### config.mk
export PLATFORM = ihp-sg13g2
export DESIGN_NAME = alu_writeback_stage
export DESIGN_NICKNAME = d
export VERILOG_FILES = /design/src/rtl/alu_writeback_stage.sv
export SDC_FILE = /design/constraint.sdc
export NUM_CORES = 1
export LEC_CHECK = 0
export BUFFER_PORTS_ARGS = -buffer_cell sg13g2_buf_2
export CELL_PAD_IN_SITES_DETAIL_PLACEMENT = 2
export CELL_PAD_IN_SITES_GLOBAL_PLACEMENT = 2
export CORE_UTILIZATION = 41
export DETAILED_ROUTE_END_ITERATION = 8
export HOLD_SLACK_MARGIN = 0.02
export PLACE_DENSITY_LB_ADDON = 0.3
export RECOVER_POWER = 25
export SLEW_MARGIN = 25
export SYNTH_ARGS = -nofsm -noshare
export SYNTH_HDL_FRONTEND = slang
export SYNTH_SLANG_ARGS = --single-unit
### constraint.sdc
create_clock -name Clk -period 2.85 [get_ports Clk]
set_input_delay 0.1425 -clock Clk [delete_from_list [all_inputs] [get_ports Clk]]
set_output_delay 0.1425 -clock Clk [all_outputs]
set_load 0.05 [all_outputs]
### src/rtl/alu_writeback_stage.sv
// Writeback stage behind the ALU: buffers results in an in-order FIFO, drains them to the
// register-file write port under valid/ready, and owns the architectural Zero/Sign flags.
module alu_writeback_stage #(
    parameter int W     = 8,
    parameter int RA    = 4,
    parameter int DEPTH = 2,
    parameter int CW    = 16
) (
    input  logic          Clk,
    input  logic          Reset,
    input  logic          in_valid,
    output logic          in_ready,
    input  logic [W-1:0]  in_data,
    input  logic          in_zero,
    input  logic          in_sign,
    input  logic [RA-1:0] in_waddr,
    input  logic          in_we,
    input  logic          in_setf,
    input  logic          rf_ready,
    output logic          rf_we,
    output logic [RA-1:0] rf_waddr,
    output logic [W-1:0]  rf_wdata,
    output logic          zero_flag,
    output logic          sign_flag,
    output logic [CW-1:0] retired,
    output logic          busy
);

    localparam int AW = (DEPTH > 1) ? $clog2(DEPTH) : 1;
    localparam int NW = $clog2(DEPTH + 1);

    typedef struct packed {
        logic [W-1:0]  data;
        logic          zero;
        logic          sign;
        logic [RA-1:0] waddr;
        logic          we;
        logic          setf;
    } entry_t;

    entry_t        r_mem [DEPTH];
    logic [AW-1:0] r_wptr;
    logic [AW-1:0] r_rptr;
    logic [NW-1:0] r_count;
    logic          r_zf;
    logic          r_sf;
    logic [CW-1:0] r_retired;

    entry_t        w_head;
    entry_t        w_in;
    logic          w_empty;
    logic          w_full;
    logic          w_push;
    logic          w_pop;

    assign w_head  = r_mem[r_rptr];
    assign w_in    = '{data: in_data, zero: in_zero, sign: in_sign,
                       waddr: in_waddr, we: in_we, setf: in_setf};
    assign w_empty = (r_count == '0);
    assign w_full  = (r_count == NW'(DEPTH));

    // Acceptance depends only on occupancy, so rf_ready never reaches in_ready.
    assign w_push  = in_valid && !w_full;
    // Non-writing entries retire without waiting for the write port.
    assign w_pop   = !w_empty && (rf_ready || !w_head.we);

    assign in_ready  = Reset || !w_full;
    assign rf_we     = !Reset && !w_empty && w_head.we;
    assign rf_waddr  = w_empty ? '0 : w_head.waddr;
    assign rf_wdata  = w_empty ? '0 : w_head.data;
    assign busy      = !Reset && !w_empty;
    assign zero_flag = r_zf;
    assign sign_flag = r_sf;
    assign retired   = r_retired;

    // Payload storage needs no reset; validity is tracked by r_count.
    always_ff @(posedge Clk) begin
        if (!Reset && w_push) begin
            r_mem[r_wptr] <= w_in;
        end
    end

    always_ff @(posedge Clk) begin
        if (Reset) begin
            r_wptr    <= '0;
            r_rptr    <= '0;
            r_count   <= '0;
            r_zf      <= 1'b0;
            r_sf      <= 1'b0;
            r_retired <= '0;
        end else begin
            if (w_push) begin
                r_wptr <= r_wptr + AW'(1);
            end
            if (w_pop) begin
                r_rptr    <= r_rptr + AW'(1);
                r_retired <= r_retired + CW'(1);
                if (w_head.setf) begin
                    r_zf <= w_head.zero;
                    r_sf <= w_head.sign;
                end
            end
            case ({w_push, w_pop})
                2'b10:   r_count <= r_count + NW'(1);
                2'b01:   r_count <= r_count - NW'(1);
                default: r_count <= r_count;
            endcase
        end
    end

endmodule

==> results of run 1 <==
[synthesized netlist by cell type]
library cell / count
nor2_1: 16
buf_8: 2
nor4_1: 1
nand2b_1: 17
o21ai_1: 7
or3_1: 5
mux2_1: 45
buf_4: 2
nand3_1: 5
inv_1: 7
buf_2: 4
dfrbpq_1: 55
nand2_1: 24
nor2b_1: 10
buf_1: 7
a21oi_1: 21
tiehi: 1
xnor2_1: 1
nor3_2: 1
nand2_2: 1
a21o_1: 2
xor2_1: 2
nor3_1: 4
nor4_2: 5
a221oi_1: 1
nand4_1: 4
and2_1: 2
or2_1: 2
mux2_2: 1
[cell type report]
| class | count | share of cell area, % |
|---|---|---|
| Multi-Input combinational cell | 177 | 35.10 |
| Tie cell | 55 | 6.751 |
| Inverter | 7 | 0.6444 |
| Clock inverter | 1 | 0.09205 |
| Sequential cell | 55 | 45.57 |
| Clock buffer | 9 | 2.209 |
| Timing Repair Buffer | 70 | 9.635 |
[layer usage]
metal / vias to the layer above / global-route usage [%]
Metal1: 1099 / -
Metal2: 868 / 16.61
Metal3: 8 / 9.578
Metal4: 0 / 0
Metal5: - / 0
[worst reg2reg max path: cells and delay by family (launching register included)]
kind	cells	stage delay, ps
buf+inv	2	470
flops	1	250
mux	1	220
simple gates	3	480
[worst max-delay path by stage]
stage | start | to | slack (ps) | cells after the start
after CTS | r_count[0] | r_mem[0][7] | 1350 | 6
after detailed placement | r_count[0] | r_mem[0][7] | 1370 | 6
after global routing | r_count[1] | retired[11] | 1220 | 6
after global placement | r_count[1] | retired[8] | 1430 | 6
after floorplan | retired[1] | retired[12] | 1580 | 5
final | r_count[0] | r_mem[0][7] | 1320 | 6
[sequential cells by signal, summed over array words and instances, names as in the netlist, named ones only]
register / flops
r_mem: 32
r_rptr: 1
r_count: 2
zero_flag: 1
r_wptr: 1
retired: 16
sign_flag: 1
[metrics by stage]
stage	worst slack [ps]	cell area [um2]	instances
2_1_floorplan	1585	5376	309
3_3_place_gp	1426	5815	364
3_5_place_dp	1373	5815	364
4_1_cts	1348	5951	374
5_1_grt	1215	5913	374
6_report	1318	5913	374
[power groups by stage]
stage,Combinational (mW),Clock (mW),Sequential (mW)
finish,0.306,0.284,1.26
global route,0.335,0.319,1.27
CTS,0.311,0.294,1.27
detailed placement,0.308,0,1.28
global placement,0.299,0,1.28
floorplan,0.235,0,1.27
[cell families (layout without fill, tap and decap cells)]
| logic type | Yosys count | after routing | share of synthesized area (%) |
|---|---|---|---|
| AO/OA/AOI/OAI | 31 | 31 | 5.897 |
| XOR/XNOR | 3 | 3 | 0.8737 |
| buffers and inverters | 22 | 87 | 4.041 |
| flip-flops | 55 | 55 | 54.06 |
| multiplexers | 46 | 46 | 16.78 |
| other | 1 | 55 | 0.1456 |
| AND/OR/NAND/NOR | 97 | 97 | 18.20 |
==> results.cfg, run 1 <==
[yosys]
synth_area_mm2 = 0.004984
synth_cell_type_count = 29
synth_cells = 255
avgSynthCellArea_um2 = 19.55
synth_top_cell_by_area = dfrbpq_1
ys_ff_latch = 55
yosys-top-cells-area = dfrbpq_1 54%, mux2_1 16%, a21oi_1 3.8%
synth_top_area_share_pct = 54.06
ys_warn_count = 1
synth_seq_area_share_pct = 54.06

[grt]
grt_pass1_wl_um = 15240
overflow = 0
grt_max_degree = 9
grt_pass1_vias = 2249
antenna_found_initial = 0
track_usage_pct = 6.328

[place]
portBuffers = 52
place_hpwl_um = 7392
place_congestion = 0.4894

[critical_path]
critPathTopFamily = simple AND/OR/NAND/NOR gates
path_cells = nand2b_1, nand2_1, nor3_2, buf_1, buf_1, mux2_1
cp.required_ps = 2960
r2r_start = r_count[0]
cp-end-kind = register
timing.rr.end = r_mem[0][7]
startpoint_type = register
slowest_stage = dfrbpq_1
path_max_fanout = 8
crit_top_cell = buf_1
reg2reg_depth = 6
r2r_setup_slack_ps = 1320
arrival_ps = 1650
crit_type = reg2reg
crit_buf_inv = 2
critical-path-max-stage-delay_ps = 250

[sta]
finalHoldViolCount = 0
setup_viol = 0
min_period_over_period_pct = 53.75
drv_fanout = 0
rsz0062_at_grt = false
finalMaxSlewViolations = 0
max_freq_ghz = 0.6528
fin_crit_ps = 1532
worst_pin_slew_ps = 390.9
setup_tns_ps = 0
worst_clock_skew_ps = 7.956
slew_headroom_pct = 84.41
holdWs_ps = 105.1

[route]
vias = 1975
top_layer_used = Metal4
ant_nets = 0
avgViaCountPerCell = 5.281
wl_per_cell_um = 25.05
metal4_length_um = 18
totalWireLength_um = 9368
wirelength_metal2_um = 5342
wl_metal3_um = 4007
drt_iter0_drc = 64
drt-pass1-iter-count = 4
drcViolationCount = 0

[clocking]
cts_max_level = 3
cts_buffers = 9
postCtsSetupBuffers = 0
clock_sinks = 55
cts_resized = 0
insertion_delay_ps = 230
tritoncts = built
holdBufCountCts = 0
clk_path_buf_depth = 2
clk_pin_slew_ps = 50
cts_root_buf = buf_4

[power]
totalPowerFinal_mw = 1.855
power.leakage_nw = 370.6
switchingPower_uw = 387.1
p_per_area_mw_per_mm2 = 313.7
p_comb_share_pct = 16.5
p_sw_share_pct = 20.87
vdd_drop_max_mv = 2.553
internal_power_mw = 1.467
clkPwrFrac_pct = 15.3
seqPwrFrac_pct = 68.2

[cells_and_area]
seq_area_mm2 = 0.002694
n_antenna_cell = 0
drive_gt1_share_pct = 13.10
final_util_pct = 50.83
multi_input_area_mm2 = 0.002076
fill_cells = 748
nets = 395
syn2layout_area_growth_pct = 18.64
mostFrequentLayoutCells = 55 x dfrbpq_1, 55 x tiehi, 46 x mux2_1

[floorplanning]
ios = 53
die_h_um = 145.3
coreArea_mm2 = 0.01163
die_x_um = 145.3
initial_core_util_pct = 42.84
num_tap_cells = 0
die-area_mm2 = 0.02110
rows = 28

[run]
maxCapViolations = 0

[run_status]
status = complete, no violations

[hold_path]
hp-class = in2reg
holdPathStages = 2
min-delay-start = in_waddr[3]
min_to = r_mem[0][5]
No activity file was read; power rests on OpenSTA's default activity.
==> inputs of run 2 (changes only) <==
CORE_UTILIZATION = 38   (was 41)
clock period = 1.55 ns   (was 2.85 ns; I/O delays follow)
==> run 2 against run 1 <==
Sequential share of layout area shrank 1.4 points; final area grew 3.3%; die area grew 6.0%; total power grew 85%; worst setup slack lost 1100 ps; clock-buffer cell count is the same; critical endpoint is now rf_wdata[6]; register-to-register slack lost 1100 ps.
==> results.cfg, run 2 (synthesis results as in run 1) <==
[sta]
worst_pin_slew_ps = 262.6
min_period_over_period_pct = 87.33
rsz0062_at_grt = false
finalWorstSetupSlack_ps = 196.4
max_freq_ghz = 0.7388
finalHoldViolCount = 0
setup_tns_ps = 0
fin_crit_ps = 1354
worst_clock_skew_ps = 5.426
drv_fanout = 0
setup_viol = 0
slew_headroom_pct = 89.53
finalMaxSlewViolations = 0

[route]
drt-pass1-iter-count = 4
drt_iter0_drc = 93
wl_metal3_um = 3975
vias = 2018
metal4_length_um = 54
ant_nets = 0
totalWireLength_um = 9287
wirelength_metal2_um = 5257
wl_per_cell_um = 24.00
avgViaCountPerCell = 5.214
drcViolationCount = 0

[grt]
track_usage_pct = 5.802
grt_pass1_vias = 2260
grt_max_degree = 9
grt_pass1_wl_um = 14550
overflow = 0
antenna_found_initial = 0

[cells_and_area]
largest_register_ffs = 32
drive_gt1_share_pct = 12.66
fill_cells = 816
syn2layout_area_growth_pct = 22.53
mostFrequentLayoutCells = 55 x dfrbpq_1, 55 x tiehi, 46 x mux2_1
n_antenna_cell = 0
top_register = r_mem
nets = 408

[floorplanning]
die_h_um = 149.5
die_x_um = 149.5
initial_core_util_pct = 39.80
coreArea_mm2 = 0.01252
rows = 29
num_tap_cells = 0
die-area_mm2 = 0.02236
ios = 53

[clocking]
clock_sinks = 55
clk_path_buf_depth = 2
insertion_delay_ps = 240
cts_buffers = 9
tritoncts = built
cts_root_buf = buf_4
clk_pin_slew_ps = 50
cts_max_level = 3

[critical_path]
critical-path-max-stage-delay_ps = 200
path_max_fanout = 8
crit_type = reg2out
cp.required_ps = 1470
arrival_ps = 1280
cp-end-kind = output pin
slowest_stage = dfrbpq_1
startpoint_type = register
path_cells = buf_1, buf_2, buf_1, nand2_1, a21oi_1, buf_2

[place]
place_ws_ps = 231.0
place_hpwl_um = 7158
portBuffers = 52
place_congestion = 0.4870

[power]
p_per_area_mw_per_mm2 = 560.7
vdd_drop_max_mv = 8.112
power.leakage_nw = 417.5

[hold_path]
hp-class = in2reg

[run]
maxCapViolations = 0

[run_status]
status = complete, no violations
run 2: changes by cell type in the layout (fill, tap and decap cells not counted), sizes merged:
| cell | delta |
|---|---|
| dlygate4sd3 | +11 |
| buf | +2 |
run 2: metal layers:
layer / vias to the layer above / global-route usage [%] / part of all wire, %
Metal3: 12 / 8.983 / 43
Metal2: 877 / 14.86 / 57
Metal5: - / 0 / 0
Metal1: 1129 / - / -
Metal4: 0 / 0 / 0.58
run 2: worst paths after layout:
| path | startpoint | endpoint | slack, ps | cells past startpoint |
|---|---|---|---|---|
| setup / recovery | register | rf_wdata[6] | 200 | 6 |
| hold / removal | in_data[0] | r_mem[0][8] | 40 | 2 |
| setup reg to reg | register | retired[3] | 230 | 6 |
| hold reg to reg | zero_flag | zero_flag | 310 | 2 |
run 2: area by class of cell:
type	instances	area (um2)	share of cell area, %
Inverter	7	38.10	0.6239
Clock inverter	1	5.443	0.08913
Clock buffer	9	130.6	2.139
Multi-Input combinational cell	177	2076	33.99
Timing Repair Buffer	83	763.9	12.51
Sequential cell	55	2694	44.12
Tie cell	55	399.2	6.536
run 2: timing repair:
action | 4_1_cts | 5_1_grt
setup buffers | 0 | 0
endpoints found under the hold margin | 1 | 16
setup endpoints to repair | 0 | 1
gates resized for setup | 0 | 1
hold buffers | 1 | 10
run 2: where the power goes:
group | internal [mW] | total [mW] | switching (mW)
combinational | 0.269 | 0.582 | 0.312
clock | 0.217 | 0.523 | 0.307
sequential | 2.23 | 2.32 | 0.0902
total | 2.71 | 3.42 | 0.709
run 2: metrics by stage:
stage	total power, mW	util [%]	hold slack, ps	cell area, um2	std cells
CTS	3.443	47.77	24.22	5982	377
floorplan	2.766	-	206.6	5376	309
detailed placement	2.920	46.55	271.5	5830	366
global route	3.575	48.77	19.10	6107	387
global placement	2.894	46.55	274.2	5830	366
finish	3.424	48.77	43.49	6107	387
run 2: worst max-delay path, delay by kind of cell (launching register included):
family          cells  cell delay [ps]
buf+inv             4              660
flops               1              200
compound gates      1              100
simple gates        1               80
==> inputs of run 3 (changes only) <==
BUFFER_PORTS_ARGS = -buffer_cell sg13g2_buf_4   (was -buffer_cell sg13g2_buf_2)
CORE_UTILIZATION = 30   (was 38)
==> run 3 against run 2 <==
Die area is 20% higher; final cell count increased by 0.26%; register-to-register slack lost 40 ps; highest routed layer unchanged; sequential power about the same; clock skew about the same; flip-flop and latch count stayed put; clock-buffer cell count stayed put; worst setup slack worse by 26 ps; via count is 0.25% lower.
==> results.cfg, run 3 (synthesis results as in run 1) <==
[grt]
grt_pass1_vias = 2320
overflow = 0
grt_max_degree = 9
grt_pass1_wl_um = 15310
antenna_found_initial = 0
track_usage_pct = 5.068

[run_status]
status = complete, no violations

[critical_path]
arrival_ps = 1300
cp-end-kind = output pin
startpoint_type = register
cp.required_ps = 1470
r2r_start = retired[1]
path_max_fanout = 8
reg2reg_depth = 5
crit_type = reg2out

[power]
vdd_drop_max_mv = 5.350
seqPwrFrac_pct = 67.3
p_comb_share_pct = 17.9
internal_power_mw = 2.751
clkPwrFrac_pct = 14.8
power.leakage_nw = 624.5
p_per_area_mw_per_mm2 = 547.2
totalPowerFinal_mw = 3.451
p_sw_share_pct = 20.28
switchingPower_uw = 699.8

[hold_path]
holdPathStages = 2
min-delay-start = in_waddr[2]
hp-class = in2reg

[route]
drcViolationCount = 0
wl_per_cell_um = 24.38
ant_nets = 0
avgViaCountPerCell = 5.188
totalWireLength_um = 9460
drt_iter0_drc = 67
drt-pass1-iter-count = 4
vias = 2013

[cells_and_area]
fill_cells = 1087
syn2layout_area_growth_pct = 26.54
drive_gt1_share_pct = 13.14
top_register = r_mem
mostFrequentLayoutCells = 55 x dfrbpq_1, 55 x tiehi, 46 x mux2_1
nets = 409
largest_register_ffs = 32
final_util_pct = 39.45
n_antenna_cell = 0

[clocking]
cts_root_buf = buf_4
clock_sinks = 55
insertion_delay_ps = 230
clk_path_buf_depth = 2
cts_buffers = 9
tritoncts = built
cts_max_level = 3
clk_pin_slew_ps = 50

[sta]
worst_pin_slew_ps = 326.0
setup_tns_ps = 0
max_freq_ghz = 0.7247
drv_fanout = 0
setup_viol = 0
slew_headroom_pct = 87.00
min_period_over_period_pct = 89.02
worst_clock_skew_ps = 5.432
finalMaxSlewViolations = 0
finalHoldViolCount = 0
rsz0062_at_grt = false
fin_crit_ps = 1380

[floorplanning]
die_x_um = 163.9
num_tap_cells = 0
rows = 33
coreArea_mm2 = 0.01599
ios = 53
die_h_um = 163.9
initial_core_util_pct = 31.18
die-area_mm2 = 0.02686

[place]
place_hpwl_um = 7529
place_congestion = 0.4722
portBuffers = 52

[run]
maxCapViolations = 0
[run 3: final cells by class]
type	instances	area (um2)	share of cell area, %
tie	55	399.2	6.329
multi-input combinational	177	2076	32.91
timing repair buffer	84	963.4	15.28
clock inverter	1	5.443	0.08631
clock buffer	9	130.6	2.071
sequential	55	2694	42.72
inverter	7	38.10	0.6041
[run 3: layer usage]
layer   GRT usage [%]  wire length, um
Metal2          12.97             5317
Metal3          7.850             4110
Metal4              0               32
Metal5              0                0
[run 3: what timing repair did]
item	4_1_cts	5_1_grt
setup endpoints to repair	2	3
gates resized for setup	1	2
setup buffers	0	0
hold buffers	1	11
hold endpoints to repair	1	18
[run 3: critical path, stage by stage, from the launching register on]
cell and delay [ps]:
dfrbpq_1 230, buf_1 140, buf_2 130, buf_2 120, buf_2 150, nand2_1 70
a21oi_1 90, buf_4 150
[run 3: per-stage QoR]
step / instance area, um2 / hold WS, ps / cells / worst slack, ps
after floorplan: 5376 / 206.6 / 309 / 284.7
after CTS: 6267 / 21.63 / 377 / 48.17
after global routing: 6307 / 21.36 / 388 / 30.72
after global placement: 6113 / 231.1 / 366 / 228.8
final: 6307 / 46.95 / 388 / 170.2
after detailed placement: 6113 / 241.5 / 366 / 200.4
[run 3: final timing paths]
check                endpoint  slack, ps
setup / recovery  rf_waddr[2]        170
setup reg to reg  retired[12]        190
hold reg to reg     zero_flag        310
hold / removal    r_mem[1][4]         50
[run 3: power groups by stage]
stage	logic, mW	clock network, mW	registers (mW)
after floorplan	0.432	0	2.33
after global placement	0.596	0	2.35
after detailed placement	0.611	0	2.36
after CTS	0.618	0.546	2.33
after global routing	0.682	0.593	2.34
final	0.617	0.512	2.32
